[config.mk]
export PLATFORM = ihp-sg13g2
export DESIGN_NAME = mult_sched
export DESIGN_NICKNAME = d
export VERILOG_FILES = /design/src/rtl/mult_sched_pkg.sv /design/src/rtl/mult_sched_rbuf.sv /design/src/rtl/mult_sched.sv
export SDC_FILE = /design/constraint.sdc
export NUM_CORES = 1
export LEC_CHECK = 0
export ABC_CLOCK_PERIOD_IN_PS = 1210
export BUFFER_PORTS_ARGS = -buffer_cell sg13g2_buf_4
export CAP_MARGIN = 20
export CORE_ASPECT_RATIO = 1.4
export CORE_MARGIN = 22
export CORE_UTILIZATION = 53
export DETAILED_ROUTE_END_ITERATION = 10
export PLACE_DENSITY = 0.83
export SYNTH_ARGS = -nofsm -noshare
export SYNTH_HDL_FRONTEND = slang
export SYNTH_SLANG_ARGS = --single-unit
[constraint.sdc]
create_clock -name clock -period 1.21 [get_ports clock]
set_clock_uncertainty 0.05 [all_clocks]
set_input_delay 0.121 -clock clock [delete_from_list [all_inputs] [get_ports clock]]
set_output_delay 0.121 -clock clock [all_outputs]
set_load 0.1 [all_outputs]
[src/rtl/mult_sched_pkg.sv]
// Shared types and constants for the multiplier issue scheduler.
package mult_sched_pkg;

  localparam int XLEN        = 32;
  localparam int MULT_STAGES = 4;

  typedef struct packed {
    logic            valid;
    logic [XLEN-1:0] rs1_value;
    logic [XLEN-1:0] rs2_value;
    logic [4:0]      dest_reg_idx;
    logic            halt;
  } ISSUE_FU_PACKET;

  typedef struct packed {
    logic            valid;
    logic [XLEN-1:0] dest_value;
    logic [4:0]      dest_reg_idx;
    logic            halt;
  } FU_COMPLETE_PACKET;

  // Index width for a round-robin pointer; never narrower than one bit.
  function automatic int ptr_width(input int n);
    return (n > 1) ? $clog2(n) : 1;
  endfunction

endpackage

[src/rtl/mult_sched_rbuf.sv]
// Result FIFO between the multiplier and the complete stage.
// Push and pop may coincide at any occupancy; a pop while empty is ignored.
module mult_rbuf
  import mult_sched_pkg::*;
#(
  parameter int DEPTH = 4
) (
  input  logic                    clock,
  input  logic                    reset,
  input  logic                    push,
  input  FU_COMPLETE_PACKET       push_data,
  input  logic                    pop,
  output FU_COMPLETE_PACKET       head,
  output logic [$clog2(DEPTH):0]  count
);

  localparam int PTR_W = $clog2(DEPTH);
  localparam int CNT_W = $clog2(DEPTH) + 1;

  FU_COMPLETE_PACKET mem [DEPTH];
  logic [PTR_W-1:0]  head_ptr;
  logic [PTR_W-1:0]  tail_ptr;
  logic              do_pop;
  logic              full;

  assign do_pop = pop && (count != '0);
  assign full   = (count == CNT_W'(DEPTH));

  // Storage, pointers and occupancy; pointers wrap naturally (power-of-two depth).
  always_ff @(posedge clock or negedge reset) begin
    if (!reset) begin
      head_ptr <= '0;
      tail_ptr <= '0;
      count    <= '0;
      for (int i = 0; i < DEPTH; i++) mem[i] <= '0;
    end else begin
      if (push) begin
        mem[tail_ptr] <= push_data;
        tail_ptr      <= tail_ptr + PTR_W'(1);
      end
      if (do_pop) head_ptr <= head_ptr + PTR_W'(1);
      case ({push, do_pop})
        2'b10:   count <= count + CNT_W'(1);
        2'b01:   count <= count - CNT_W'(1);
        default: count <= count;
      endcase
    end
  end

  // Head entry, valid forced high when occupied, all-zero when empty.
  always_comb begin
    head = '0;
    if (count != '0) begin
      head       = mem[head_ptr];
      head.valid = 1'b1;
    end
  end

  // The issue credit scheme should make a write into a full buffer impossible.
  assert property (@(posedge clock) disable iff (!reset) !(push && full));

endmodule

[src/rtl/mult_sched.sv]
// Round-robin issue scheduler in front of a non-stallable pipelined multiplier.
// Issue is throttled so every op in flight is guaranteed a result-buffer slot.
module mult_sched
  import mult_sched_pkg::*;
#(
  parameter int NUM_REQ    = 2,
  parameter int RBUF_DEPTH = 4,
  parameter int LAT        = MULT_STAGES
) (
  input  logic                              clock,
  input  logic                              reset,
  input  logic              [NUM_REQ-1:0]   req_valid,
  input  ISSUE_FU_PACKET    [NUM_REQ-1:0]   req_packet,
  output logic              [NUM_REQ-1:0]   req_grant,
  output logic                              mult_start,
  output ISSUE_FU_PACKET                    mult_packet,
  input  logic                              mult_done,
  input  FU_COMPLETE_PACKET                 mult_result,
  input  logic                              complete_stall,
  output logic                              want_to_complete,
  output FU_COMPLETE_PACKET                 fu_packet_out
);

  localparam int RR_W  = ptr_width(NUM_REQ);
  localparam int CNT_W = $clog2(RBUF_DEPTH) + 1;
  localparam logic [CNT_W:0] DEPTH_L = (CNT_W+1)'(RBUF_DEPTH);

  logic [RR_W-1:0]  rr_ptr;
  logic [RR_W-1:0]  grant_idx;
  logic             grant_any;
  logic [CNT_W-1:0] inflight;
  logic [CNT_W-1:0] rbuf_count;
  logic [CNT_W:0]   occupancy;
  logic             credit_ok;
  logic             push;
  logic             pop;
  int               arb_idx;

  // Slots already promised: buffered results plus ops still in the multiplier.
  assign occupancy = {1'b0, rbuf_count} + {1'b0, inflight};
  assign credit_ok = (occupancy < DEPTH_L);

  // A done with nothing in flight is a leftover from before a reset; drop it.
  assign push = mult_done && (inflight != '0);
  assign pop  = want_to_complete && !complete_stall;

  // Round-robin pick starting at rr_ptr, only when a buffer slot is free.
  always_comb begin
    grant_any = 1'b0;
    grant_idx = '0;
    arb_idx   = 0;
    if (reset && credit_ok) begin
      for (int i = 0; i < NUM_REQ; i++) begin
        arb_idx = (int'(rr_ptr) + i) % NUM_REQ;
        if (!grant_any && req_valid[arb_idx]) begin
          grant_any = 1'b1;
          grant_idx = RR_W'(arb_idx);
        end
      end
    end
  end

  // Issue outputs derived from the single winner.
  always_comb begin
    req_grant   = '0;
    mult_packet = '0;
    if (grant_any) begin
      req_grant[grant_idx] = 1'b1;
      mult_packet          = req_packet[grant_idx];
    end
  end

  assign mult_start = grant_any;

  // Pointer advances past the winner; in-flight count tracks issue minus done.
  always_ff @(posedge clock or negedge reset) begin
    if (!reset) begin
      rr_ptr   <= '0;
      inflight <= '0;
    end else begin
      if (grant_any)
        rr_ptr <= (int'(grant_idx) == NUM_REQ - 1) ? '0 : grant_idx + RR_W'(1);
      case ({mult_start, push})
        2'b10:   inflight <= inflight + CNT_W'(1);
        2'b01:   inflight <= inflight - CNT_W'(1);
        default: inflight <= inflight;
      endcase
    end
  end

  mult_rbuf #(
    .DEPTH (RBUF_DEPTH)
  ) u_rbuf (
    .clock     (clock),
    .reset     (reset),
    .push      (push),
    .push_data (mult_result),
    .pop       (pop),
    .head      (fu_packet_out),
    .count     (rbuf_count)
  );

  assign want_to_complete = (rbuf_count != '0);

  // At most one issue per cycle, each retiring LAT cycles later.
  assert property (@(posedge clock) disable iff (!reset) int'(inflight) <= LAT);

endmodule

==> results, run 1 <==
- The flow ran to the end, but the final reports show violations.
- The checks that failed: max-fanout violations, negative setup slack.
- The placeable core region is 29,200 sq um.
- The chip height is 249 um.
- The number of maximum-capacitance constraint violations is 0.
- The routed wire length is 55,100 um.
- The count of vias placed by the detailed router is 8,349.
- Fill cells in the final layout number 676.
- The hold violation count in the final report is 0.
- Among cell families on the critical path, the largest total delay comes from buffers and inverters.
- The number of setup violations in the final report is 116.
- The layout cell share with drive strength beyond 1 is 0.505.
- The number of antenna violations at the first check in global routing was 0.
- The data required time at the worst endpoint is 1040 ps.
- The detail-routed net length per standard cell is 43.8 um.
- Setup repair after global routing could not meet its margin everywhere.
- In the post-synthesis netlist, the cell with the most instances is dfrbpq_1.
- The worst setup path is launched from a register.
- The standby leakage power is 569 nW.
- In this run, CTS created clock tree buffers numbering 49.
- The number of buffers and inverters on the critical path is 5.
- The TritonCTS clock tree is built.
- For this block, the initial DRC count from the detailed router was 845.
- Across the placement rows, the number of tap cells is 0.
- The placed instances occupy a cell area of 21,600 sq um.
- The share of Yosys cell area claimed by the top area cell type is 0.503.
- The count of input and output buffers is 299.
- The number of search-and-repair iterations in the first detailed-routing pass is 5.
- For the worst flop-to-flop path, the logic depth is 16.
- The end of the worst register-to-register path is rr_ptr$_DFFE_PN0P_.
- The worst path setup slack after routing is -395 ps.
- The first-pass GRT wire length is 72,200 um.
- For this run, the slowest stage of the critical path takes 190 ps.
- During I/O placement, the number of pins put on the boundary was 301.
- The via count normalized by instance count is 6.63.
- The min-delay analysis places its worst path in the category in2async.
- By area the synthesized netlist is led by dfrbpq_1 50%, mux2_1 16%, mux4_1 9.1%.
- Data on the critical path arrives at its endpoint at 1430 ps.
- The weighted congestion at the end of routability-driven global placement is 0.762.
- The row count is 53.
- In this run the remaining antenna-violating nets after routing total 0.
- The average cell area after synthesis is 21.7 sq um.
- The clock latency reported for the late side of the worst-skew pair is 370 ps.
- The power per cell area is 1460 nW/um^2.
- The commonest cells after synthesis are 163 x dfrbpq_1, 147 x nand2_1, 144 x mux2_1, 74 x a21oi_1, 40 x nor2b_1.
- The total track usage is 0.141.
- Synthesis handed over a netlist of 732 instances.
- The worst pin sits at a relative slew slack of 0.902.
- The number of antenna diodes in the final layout is 0.
- The final count of pins violating max slew is 0.
- STA classifies the critical path endpoint as a primary output.
- The total negative slack is -35,980 ps.
- The synthesis-stage register bit count is 163.
- Setup slack on the worst reg-to-reg path comes out at -380 ps.
- The endpoint of the worst setup timing path is mult_packet[34].
- Subtracting the final worst setup slack from the clock period gives 1600 ps.
- The critical path goes through nand2b_2 > buf_2 > and2_2 > buf_8 > buf_8 > buf_16 > nand2_2 > a21oi_2 > buf_8.
- The clock input transition at the sequential cells of the worst setup and hold paths is 30 ps.
- The most numerous cell on the critical path is buf_8.
- For this run, the number of Yosys warnings is 1.
- The pin count of the biggest net entering global routing is 17.
- The worst vdd rail ir drop is 15.2 mV.
- With fillers left out, the area of the finished cells amounts to 26,300 sq um.
- The total clock sinks is 163.
- For this run, design rule violations remaining after detail routing come to 0.
- The measured slew at the worst slew-check pin is 247 ps.
- The sequential cell area fraction in the yosys report is 0.503.
- The clock tree synthesis step divided the H-tree into 5 levels.
- In the finished design, the share of the clock period the worst path needs comes to 1.33.
- The die covers 47,300 sq um.
- Tracing the worst setup path back leads to its startpoint at rr_ptr$_DFFE_PN0P_.
- The total nets after synthesis is 919.
- The distinct cell type count of the synthesized netlist is 30.
- The initial cell density of the core is 0.543.
- The number of global-route vias before repair is 8,424.
- The count of cell instances traversed by the critical path is 9.
- The top fanout value on the critical path is 6.
- The maximum buffer depth of the clock tree is 3.
- The number of max-fanout violations in the final report is 1.
- The startpoint identified for the worst register-to-register timing path is rr_ptr$_DFFE_PN0P_.
- The most used flip-flop cell after synthesis is dfrbpq_1.
- The post-DP HPWL is 36,400 um.
- After global routing the overflow that remains totals 0.
- The master cell of the clock root buffer is buf_8.
- The fmax is 623 MHz.
- Measured along the x axis, the die boundary spans 190 um.
- The top cell type by total area after synthesis is dfrbpq_1.
- Summing every instance area after synthesis gives 15,900 sq um.
- From synthesis to final layout, the design area changed by 65.8%.
- On the critical path, the stage with the largest delay is an instance of dfrbpq_2.
- For this run, the post-layout net count is 1,445.
- The startpoint-to-endpoint class of the critical path is reg2out.
layout make-up:
cell class              instances  area (sq um)  area share
clock inverters                 3          16.3    0.000621
multi-input cells             497          7500       0.285
clock buffers                  49          1500      0.0572
flip-flops and latches        163          7990       0.304
repair buffers                539          9260       0.352
inverters                       8          49.0     0.00186
metrics by stage:
step | instances | utilization | power, mW | setup WS, ps | hold slack, ps
detailed placement | 1122 | 0.739 | 28.8 | -218 | 241
global route | 1259 | 0.900 | 39.6 | -486 | 175
CTS | 1243 | 0.854 | 35.9 | -393 | 166
floorplan | 732 | - | 24.2 | -272 | 168
finish | 1259 | 0.900 | 38.5 | -395 | 173
global placement | 1121 | 0.739 | 28.5 | -37.3 | 230
flip-flops by register name (all words and copies together) (netlist names):
signal / flops
u_rbuf.mem: 152
rr_ptr: 1
u_rbuf.tail_ptr: 2
u_rbuf.head_ptr: 2
u_rbuf.count: 3
inflight: 3
cells in the final DEF (no fill, tap or decap), drive strengths merged:
cell type,instances
mux2,153
buf,547
nor2,8
and4,1
dlygate4sd3,41
nand2,147
nor3,5
nand4,1
nand3,4
nor2b,40
nand3b,1
a21oi,74
mux4,38
nand2b,2
or2,3
inv,11
and2,4
xnor2,5
xor2,2
nor4,1
dfrbpq,163
o21ai,8
cell families (layout without fill, tap and decap cells):
| group | count (synthesis) | count (layout) | synth area share |
|---|---|---|---|
| DFF | 163 | 163 | 0.503 |
| xor gates and xnor gates | 7 | 7 | 0.00640 |
| and+or+nand+nor | 217 | 217 | 0.110 |
| muxes | 191 | 191 | 0.267 |
| AOI/OAI and AO/OA | 82 | 82 | 0.0469 |
| buffers and inverters | 72 | 599 | 0.0666 |
how the worst min path moves through the flow:
stage | startpoint | to | depth (start not counted)
6_report | reset | u_rbuf.mem[99]$_DFFE_PN0P_ | 3
5_1_grt | reset | u_rbuf.mem[99]$_DFFE_PN0P_ | 3
4_1_cts | reset | u_rbuf.mem[99]$_DFFE_PN0P_ | 3
3_5_place_dp | rr_ptr$_DFFE_PN0P_ | rr_ptr$_DFFE_PN0P_ | 2
3_3_place_gp | rr_ptr$_DFFE_PN0P_ | rr_ptr$_DFFE_PN0P_ | 2
2_1_floorplan | reset | inflight[0]$_DFFE_PN0P_ | 0
power by group:
part           switching (mW)  internal [mW]
registers                1.12           11.0
clock network            1.88           3.93
logic                    10.5           10.1
total                    13.5           25.1
worst min-delay path, cell delays in order:
cell	delay, ps
buf_4	70
buf_1	110
buf_1	160
layer usage:
metal / share of wire / wire, um / up-vias / GRT usage
Metal1: - / - / 3782 / -
Metal2: 0.53 / 29100 / 4156 / 0.372
Metal3: 0.38 / 21200 / 407 / 0.197
Metal4: 0.087 / 4780 / 4 / 0.0179
Metal5: 0.00036 / 20 / - / 0
what timing repair did:
item                       4_1_cts  5_1_grt
hold endpoints to repair       157        0
setup endpoints to repair      176      212
pin swaps                        5       21
resized for setup              112      163
setup buffers                   56       22
hold buffers                    41        0
Power figures use the tool's default switching activity.
==> run 2: changes to the inputs <==
--- a/config.mk
+++ b/config.mk
@@ -13,6 +13,7 @@
 export CORE_UTILIZATION = 53
 export DETAILED_ROUTE_END_ITERATION = 10
 export PLACE_DENSITY = 0.83
+export SKIP_LAST_GASP = 1
 export SYNTH_ARGS = -nofsm -noshare
 export SYNTH_HDL_FRONTEND = slang
 export SYNTH_SLANG_ARGS = --single-unit
==> results, run 2 (synthesized netlist as in run 1, its figures left out) <==
- The placed instance area is 21,600 sq um.
- Entering global routing, the biggest net connects 17 pins.
- The clock latency reported for the late side of the worst-skew pair is 370 ps.
- The worst hold path class is in2async.
- For this design the ratio of total power to cell area is 1470 nW/um^2.
- Headroom to the max-slew limit came out at 0.905.
- After layout, the minimum clock period comes to 1600 ps.
- Setup violations remaining at the end of the flow were counted as 117.
- The count of input and output buffers is 299.
- With fillers left out, the area of the finished cells amounts to 26,200 sq um.
- Registers take 7990 sq um.
- The flow ran to the end, but the final reports show violations.
- The tree built by TritonCTS fans out to 163 sinks.
- The count of cells in the finished layout, fillers not included, comes to 1,259.
- The number of antenna violations at the first check in global routing is 0.
- The via count normalized by instance count is 6.72.
- The wire length on Metal3 is 21,100 um.
- After clock tree synthesis, the clock-pin slew on the worst setup and hold paths is 30 ps.
- The full die area is 47,300 sq um.
- Along the worst path, the maximum fanout reaches 6.
- The maximum buffer depth of the clock tree is 3.
- The number of buffers added by the clock tree synthesis step is 49.
- The hold violation count in the final report is 0.
- The worst path setup slack after routing is -391 ps.
- The first global-routing pass estimated 72,200 um of wire.
- The family with the most delay on the worst path is buffers and inverters.
- The register with the most flip-flops in the layout has 152 of them.
- The H-tree depth is 5.
- For the pin with the worst max-slew slack, the measured transition is 238 ps.
- The die is 249 um tall.
- The data required time at the worst endpoint is 1040 ps.
- In the final layout, the registers with the most flip-flops are u_rbuf.mem x152, inflight x3, u_rbuf.count x3.
- The final global-route overflow total is 0.
- The share of the clock period used by the worst path is 1.32.
- The TritonCTS clock tree is built.
- During tapcell insertion the tool placed 0 well taps.
- The detail-routed net length per standard cell is 44.2 um.
- The register name with the most flops is u_rbuf.mem.
- Routability-driven placement finished with a final weighted congestion of 0.762.
- The total track usage is 0.141.
- The number of DRC markers after the initial detailed-route iteration is 825.
- The width of the chip is 190 um.
- Once placement completed, the tool counted placed cells totaling 1,122.
- The slack of the worst reg-to-reg path is -320 ps.
- The checks that failed: max-fanout violations, negative setup slack.
- The master of the slowest instance on the critical path is dfrbpq_2.
- For this design the top-level I/O count stands at 301.
- The total routed wire length on the Metal2 layer is 29,900 um.
- The critical path launch point type is a register.
- The most common cell after layout, fill and taps aside is buf_4.
- Setup repair after global routing could not meet its margin everywhere.
- The multi-input logic area is 7480 sq um.
- After detailed routing, the Metal4 layer carries 4570 um of wire.
- The layout has 667 filler cells.
- The analysis attributes to cell leakage a power of 575 nW.
- The initial cell density of the core is 0.543.
- The final count of pins violating max slew is 0.
- The most numerous cell on the critical path is buf_8.
- The count of vias placed by the detailed router is 8,457.
- The pre-antenna-repair detailed-routing pass consisted of 4 iterations.
- The layout net count is 1,445.
- STA puts the critical path data arrival time at 1430 ps.
- The detail route stage leaves a number of antenna-violating nets equal to 0.
- The number of global-route vias before repair is 8,424.
- The worst stage delay on the critical path is 190 ps.
- The region available for standard cell placement spans 29,200 sq um.
- The row count is 53.
- The startpoint-to-endpoint class of the critical path is reg2out.
- After legalization and detailed placement, the total HPWL measured 36,400 um.
- The number of max-fanout violations in the final report was 1.
- The layout-stage area growth over the synthesis result is 65.2%.
- In the final layout, the share of cells above drive strength 1 is 0.500.
- The critical path contains buffers and inverters numbering 5 combined.
- The repair_antennas step left the layout with diodes totalling 0.
- The tree is rooted in a buf_8.
- The critical path goes through nand2b_2 > buf_2 > nand2_2 > buf_8 > buf_8 > buf_2 > nand2_2 > a21oi_2 > buf_8.
- The element type at the critical path end is a primary output.
- The fmax is 625 MHz.
- The number of maximum-capacitance constraint violations is 0.
- After detailed routing, the number of remaining DRC violations is 0.
- IR analysis of the VDD net gives a maximum drop of 10.8 mV.
- The final layout contains routed wiring with a total length of 55,600 um.
- The top cell types in the final layout, fill and taps aside, are 210 x buf_4, 195 x buf_8, 158 x dfrbpq_1.
[run 2: metrics by stage]
stage | hold WS (ps) | utilization | power, mW | setup WS (ps) | setup TNS (ps)
final | 207 | 0.897 | 38.6 | -391 | -35510
after global routing | 195 | 0.897 | 39.6 | -471 | -46040
after CTS | 166 | 0.854 | 35.9 | -393 | -37200
after detailed placement | 241 | 0.739 | 28.8 | -218 | -3260
after global placement | 230 | 0.739 | 28.5 | -37.3 | -1170
after floorplan | 168 | - | 24.2 | -272 | -8680
[run 2: per-layer routing]
layer   track usage  up-vias  share of wire
Metal2        0.372     4237           0.54
Metal1            -     3802              -
Metal3        0.197      414           0.38
Metal4       0.0179        4          0.082
Metal5            0        -        0.00018
[run 2: timing repair]
action / CTS / global route
gates resized for setup: 112 / 151
hold buffers: 41 / 0
setup endpoints to repair: 176 / 212
setup buffers: 56 / 22
pin swaps: 4 / 19
hold endpoints to repair: 157 / 0
gates cloned: 0 / 0
[run 2: where the power goes]
group          switching, mW  total (mW)  internal, mW
clock network           1.93        5.85          3.93
logic                   10.5        20.5          10.0
registers               1.13        12.2          11.0
[run 2: worst register-to-register path, stage by stage (launching register included)]
cell and delay (ps):
dfrbpq_2 190, nand2b_2 110, buf_1 70, buf_1 60, buf_1 70, buf_1 70
buf_1 60, buf_1 60, buf_1 70, buf_1 70, buf_1 60, buf_1 70
buf_1 70, buf_1 70, buf_1 80, buf_1 80, o21ai_1 100
[run 2: path summary, 6_finish.rpt]
| path | from | end | depth (start not counted) |
|---|---|---|---|
| hold / removal | reset | u_rbuf.mem[21]$_DFFE_PN0P_ | 3 |
| setup reg to reg | rr_ptr$_DFFE_PN0P_ | rr_ptr$_DFFE_PN0P_ | 16 |
| min in group clock | reset | rr_ptr$_DFFE_PN0P_ | 7 |
| setup / recovery | rr_ptr$_DFFE_PN0P_ | mult_packet[24] | 9 |
| hold reg to reg | u_rbuf.mem[6]$_DFFE_PN0P_ | u_rbuf.mem[6]$_DFFE_PN0P_ | 1 |
| max in group asynchronous | reset | u_rbuf.mem[95]$_DFFE_PN0P_ | 5 |
[run 2: layout make-up]
type                       instances  area share
clock buffer                      49      0.0573
sequential                       163       0.305
timing repair buffer             539       0.350
multi-input combinational        497       0.285
clock inverter                     3    0.000623
inverter                           8     0.00187
==> run 3: changes to the inputs <==
--- a/config.mk
+++ b/config.mk
@@ -5,13 +5,15 @@
 export SDC_FILE = /design/constraint.sdc
 export NUM_CORES = 1
 export LEC_CHECK = 0
+export ABC_AREA = 1
 export ABC_CLOCK_PERIOD_IN_PS = 1210
 export BUFFER_PORTS_ARGS = -buffer_cell sg13g2_buf_4
 export CAP_MARGIN = 20
 export CORE_ASPECT_RATIO = 1.4
 export CORE_MARGIN = 22
-export CORE_UTILIZATION = 53
+export CORE_UTILIZATION = 54
 export DETAILED_ROUTE_END_ITERATION = 10
+export GPL_TIMING_DRIVEN = 0
 export PLACE_DENSITY = 0.83
 export SKIP_LAST_GASP = 1
 export SYNTH_ARGS = -nofsm -noshare
==> results, run 3 <==
- Of the total synthesized cell area, the portion taken by XOR and XNOR cells is 0.00413.
- For this run, the total global-route usage over all layers was measured as 0.183.
- The area growth from synthesis to layout is 79.8%.
- The data arrival at the endpoint of the critical path is 2000 ps.
- The post-placement worst setup slack is -1560 ps.
- The clock latency reported for the late side of the worst-skew pair is 390 ps.
- Leaving out fill and tap cells, the most frequent cells in the layout are 214 x buf_4, 211 x buf_8, 195 x o21ai_1.
- The total nets after synthesis is 1,343.
- The full die area is 50,600 sq um.
- The via count normalized by instance count is 7.93.
- The final count of pins violating max slew came to 0.
- The count of yosys warnings during synthesis is 1.
- Measured in cells, the most critical reg-to-reg path has a length of 13.
- The hold violation count in the final report came to 0.
- TritonCTS built the clock tree.
- The worst hold-check slack is 220 ps.
- Of the post-synthesis cell area, the dominant cell type holds 0.454.
- The most numerous cell type found on the critical path is buf_1.
- The fill cell instance count of the final layout is 235.
- The post-layout utilization of the core is 0.982.
- Subtracting the final worst setup slack from the clock period gives 2170 ps.
- The number of routed nets with antenna violations is 0.
- The complex-gate fraction of the synthesized area is 0.142.
- By startpoint and endpoint, the worst setup path is classified as reg2out.
- For this design the static power due to leakage is 614 nW.
- The routed wire length is 92,300 um.
- Of the total synthesized cell area, the portion taken by AND, OR, NAND and NOR gates is 0.269.
- Among all stages on the critical path, the largest delay is contributed by dfrbpq_1.
- Clock-pin slew was measured on the worst setup and hold paths at 30 ps.
- The first-pass GRT wire length is 100,000 um.
- The pin count of the biggest net entering global routing is 17.
- The endpoint identified for the worst register-to-register timing path is u_rbuf.mem[61]$_DFFE_PN0P_.
- At the worst endpoint, the required time is 1040 ps.
- The post-DP HPWL is 43,500 um.
- The width of the chip is 197 um.
- CTS saw 163 sinks.
- Of all cell types, the one taking the most synthesized area is dfrbpq_1.
- After synthesis the netlist holds a flip-flop and latch count of 163.
- The number of setup violations in the final report is 274.
- Input and output buffers added on the ports amount to 299.
- The chip height is 258 um.
- For this configuration, the core starts out at a cell density of 0.546.
- The worst hold path class is in2async.
- The register with the most flip-flops in the layout has 152 of them.
- Counting along the longest clock path gives a buffer depth of 3.
- The worst stage delay on the critical path is 200 ps.
- The top fanout value on the critical path is 8.
- The placeable core region is 32,200 sq um.
- Synthesis handed over a netlist of 1,156 instances.
- The worst path setup slack after routing is -956 ps.
- The count of vias placed by the detailed router is 14,100.
- In this run the core area contains 56 standard-cell rows.
- The critical path launch point type is a register.
- The final reports fail on max-fanout violations, negative setup slack.
- In the final layout, the registers with the most flip-flops are u_rbuf.mem x152, inflight x3, u_rbuf.count x3.
- The number of buffers added by the clock tree synthesis step is 49.
- The family with the most delay on the worst path is simple AND/OR/NAND/NOR gates.
- The cell area after synthesis is 17,600 sq um.
- Walking the worst path, the cells encountered are nor2_2 > nand3_1 > nor2_2 > nand2_2 > buf_1 > buf_1 > buf_1 > buf_8 > buf_4 > nor2_1 > nor3_2 > buf_8.
- For this run, design rule violations remaining after detail routing come to 0.
- The worst pin sits at a relative slew slack of 0.873.
- The fmax is 462 MHz.
- The register name with the most flops is u_rbuf.mem.
- The worst register-to-register path begins at inflight[1]$_DFFE_PN0P_.
- The number of max-fanout violations in the final report is 1.
- The most common cell in the synthesized netlist is o21ai_1.
- The number of antenna violations at the first check in global routing is 0.
- The layout net count is 1,958.
- The number of global-route vias before repair is 11,500.
- Ranked by total cell area, the synthesized netlist is headed by dfrbpq_1 45%, o21ai_1 10%, nand2_1 7.0%.
- The number of DRC markers after the initial detailed-route iteration is 2,374.
- Ranked by instance count, the synthesized netlist is headed by 195 x o21ai_1, 170 x nand2_1, 163 x dfrbpq_1, 141 x nor2_1, 94 x inv_1.
- The share of the Yosys chip area taken by registers is 0.454.
- In this run the register-to-register setup slack is -590 ps.
- The overall power is 44.4 mW.
- The I/O pin count is 301.
- The most used flip-flop cell after synthesis is dfrbpq_1.
- The portion of synthesized area spent on multiplexers is 0.
- The H-tree was split into 5 levels.
- In this run the power density over the cells is 1400 nW/um^2.
- The weighted congestion at the end of routability-driven global placement is 0.732.
- Max-cap violations in this run came to 0.
- The layout cell share with drive strength beyond 1 is 0.457.
- The worst vdd rail ir drop is 19.9 mV.
- After detailed routing, the average wire length per cell comes to 52.0 um.
- The share of the clock period used by the worst path is 1.79.
- The final global-route overflow total is 0.
- The critical path contains buffers and inverters numbering 6 combined.
- After synthesis, the largest family of logic cells by area is simple AND/OR/NAND/NOR gates.
- The final non-filler cell total is 1,773.
- The first TritonRoute pass finished after 5 iterations.
- For this floorplan the total number of well-tap instances is 0.
- The master cell of the clock root buffer is buf_8.
- Each instance of the synthesized netlist takes up on average 15.2 sq um.
- Synthesis instantiated 24 different standard cells from the library.
- The number of antenna diodes in the final layout is 0.
- For the pin with the worst max-slew slack, the measured transition is 318 ps.
- The total instance count after detailed placement is 1,567.
- The library cell used most frequently in the layout, excluding fill and tap cells, is buf_4.
- Setup repair after global routing could not meet its margin everywhere.
- The flow ran to the end, but the final reports show violations.
- STA classifies the critical path endpoint as a primary output.
[run 3: per-layer routing]
layer   GRT usage  wire (um)  vias up
Metal1          -          -     5141
Metal2      0.484      38800     6821
Metal3      0.245      33200     1998
Metal4     0.0382      19900       95
Metal5          0        424        -
[run 3: logic make-up (layout without fill, tap and decap cells)]
family	after synthesis	after routing
AO/OA/AOI/OAI	275	275
buffers and inverters	188	805
flip-flops	163	163
AND/OR/NAND/NOR	525	525
XOR/XNOR	5	5
[run 3: area by class of cell]
| type | instances | area [sq um] | share of cell area |
|---|---|---|---|
| clock inverter | 3 | 16.3 | 0.000517 |
| sequential | 163 | 8000 | 0.253 |
| timing repair buffer | 580 | 11400 | 0.359 |
| buffer | 75 | 2210 | 0.0700 |
| inverter | 97 | 581 | 0.0184 |
| clock buffer | 50 | 1510 | 0.0478 |
| multi-input combinational | 805 | 7930 | 0.251 |
[run 3: power by group]
part	total (mW)	internal, mW	switching, mW
Combinational	26.2	11.4	14.8
Clock	6.14	3.95	2.19
Sequential	12.0	10.7	1.31
[run 3: stage by stage]
stage / TNS, ps / instance area, sq um
floorplan: -20990 / 17900
global placement: -121450 / 22200
detailed placement: -174630 / 23000
CTS: -107550 / 28700
global route: -149970 / 31600
finish: -132720 / 31600
[run 3: worst max-delay path by stage]
stage | end | depth (start not counted) | startpoint | slack (ps)
floorplan | mult_packet[61] | 10 | inflight[1]$_DFFE_PN0P_ | -290
global placement | mult_packet[30] | 10 | reset | -1130
detailed placement | mult_packet[12] | 15 | reset | -1560
CTS | mult_start | 16 | inflight[1]$_DFFE_PN0P_ | -690
global route | mult_packet[3] | 12 | inflight[2]$_DFFE_PN0P_ | -1020
finish | mult_packet[3] | 12 | inflight[2]$_DFFE_PN0P_ | -960
[run 3: repair_timing]
action / in CTS / in global routing
setup endpoints to repair: 269 / 273
hold endpoints to repair: 152 / 1
pin swaps: 55 / 83
hold buffers: 38 / 1
setup buffers: 58 / 92
resized for setup: 388 / 298
[run 3: worst register-to-register path, stage delays in order (launching register included)]
cell	delay (ps)
dfrbpq_2	200
buf_8	90
buf_8	70
nor2_2	100
a21oi_2	90
buf_8	100
buf_16	70
nand3_1	60
buf_8	100
buf_1	100
buf_4	130
buf_8	100
nand2_1	130
o21ai_1	180
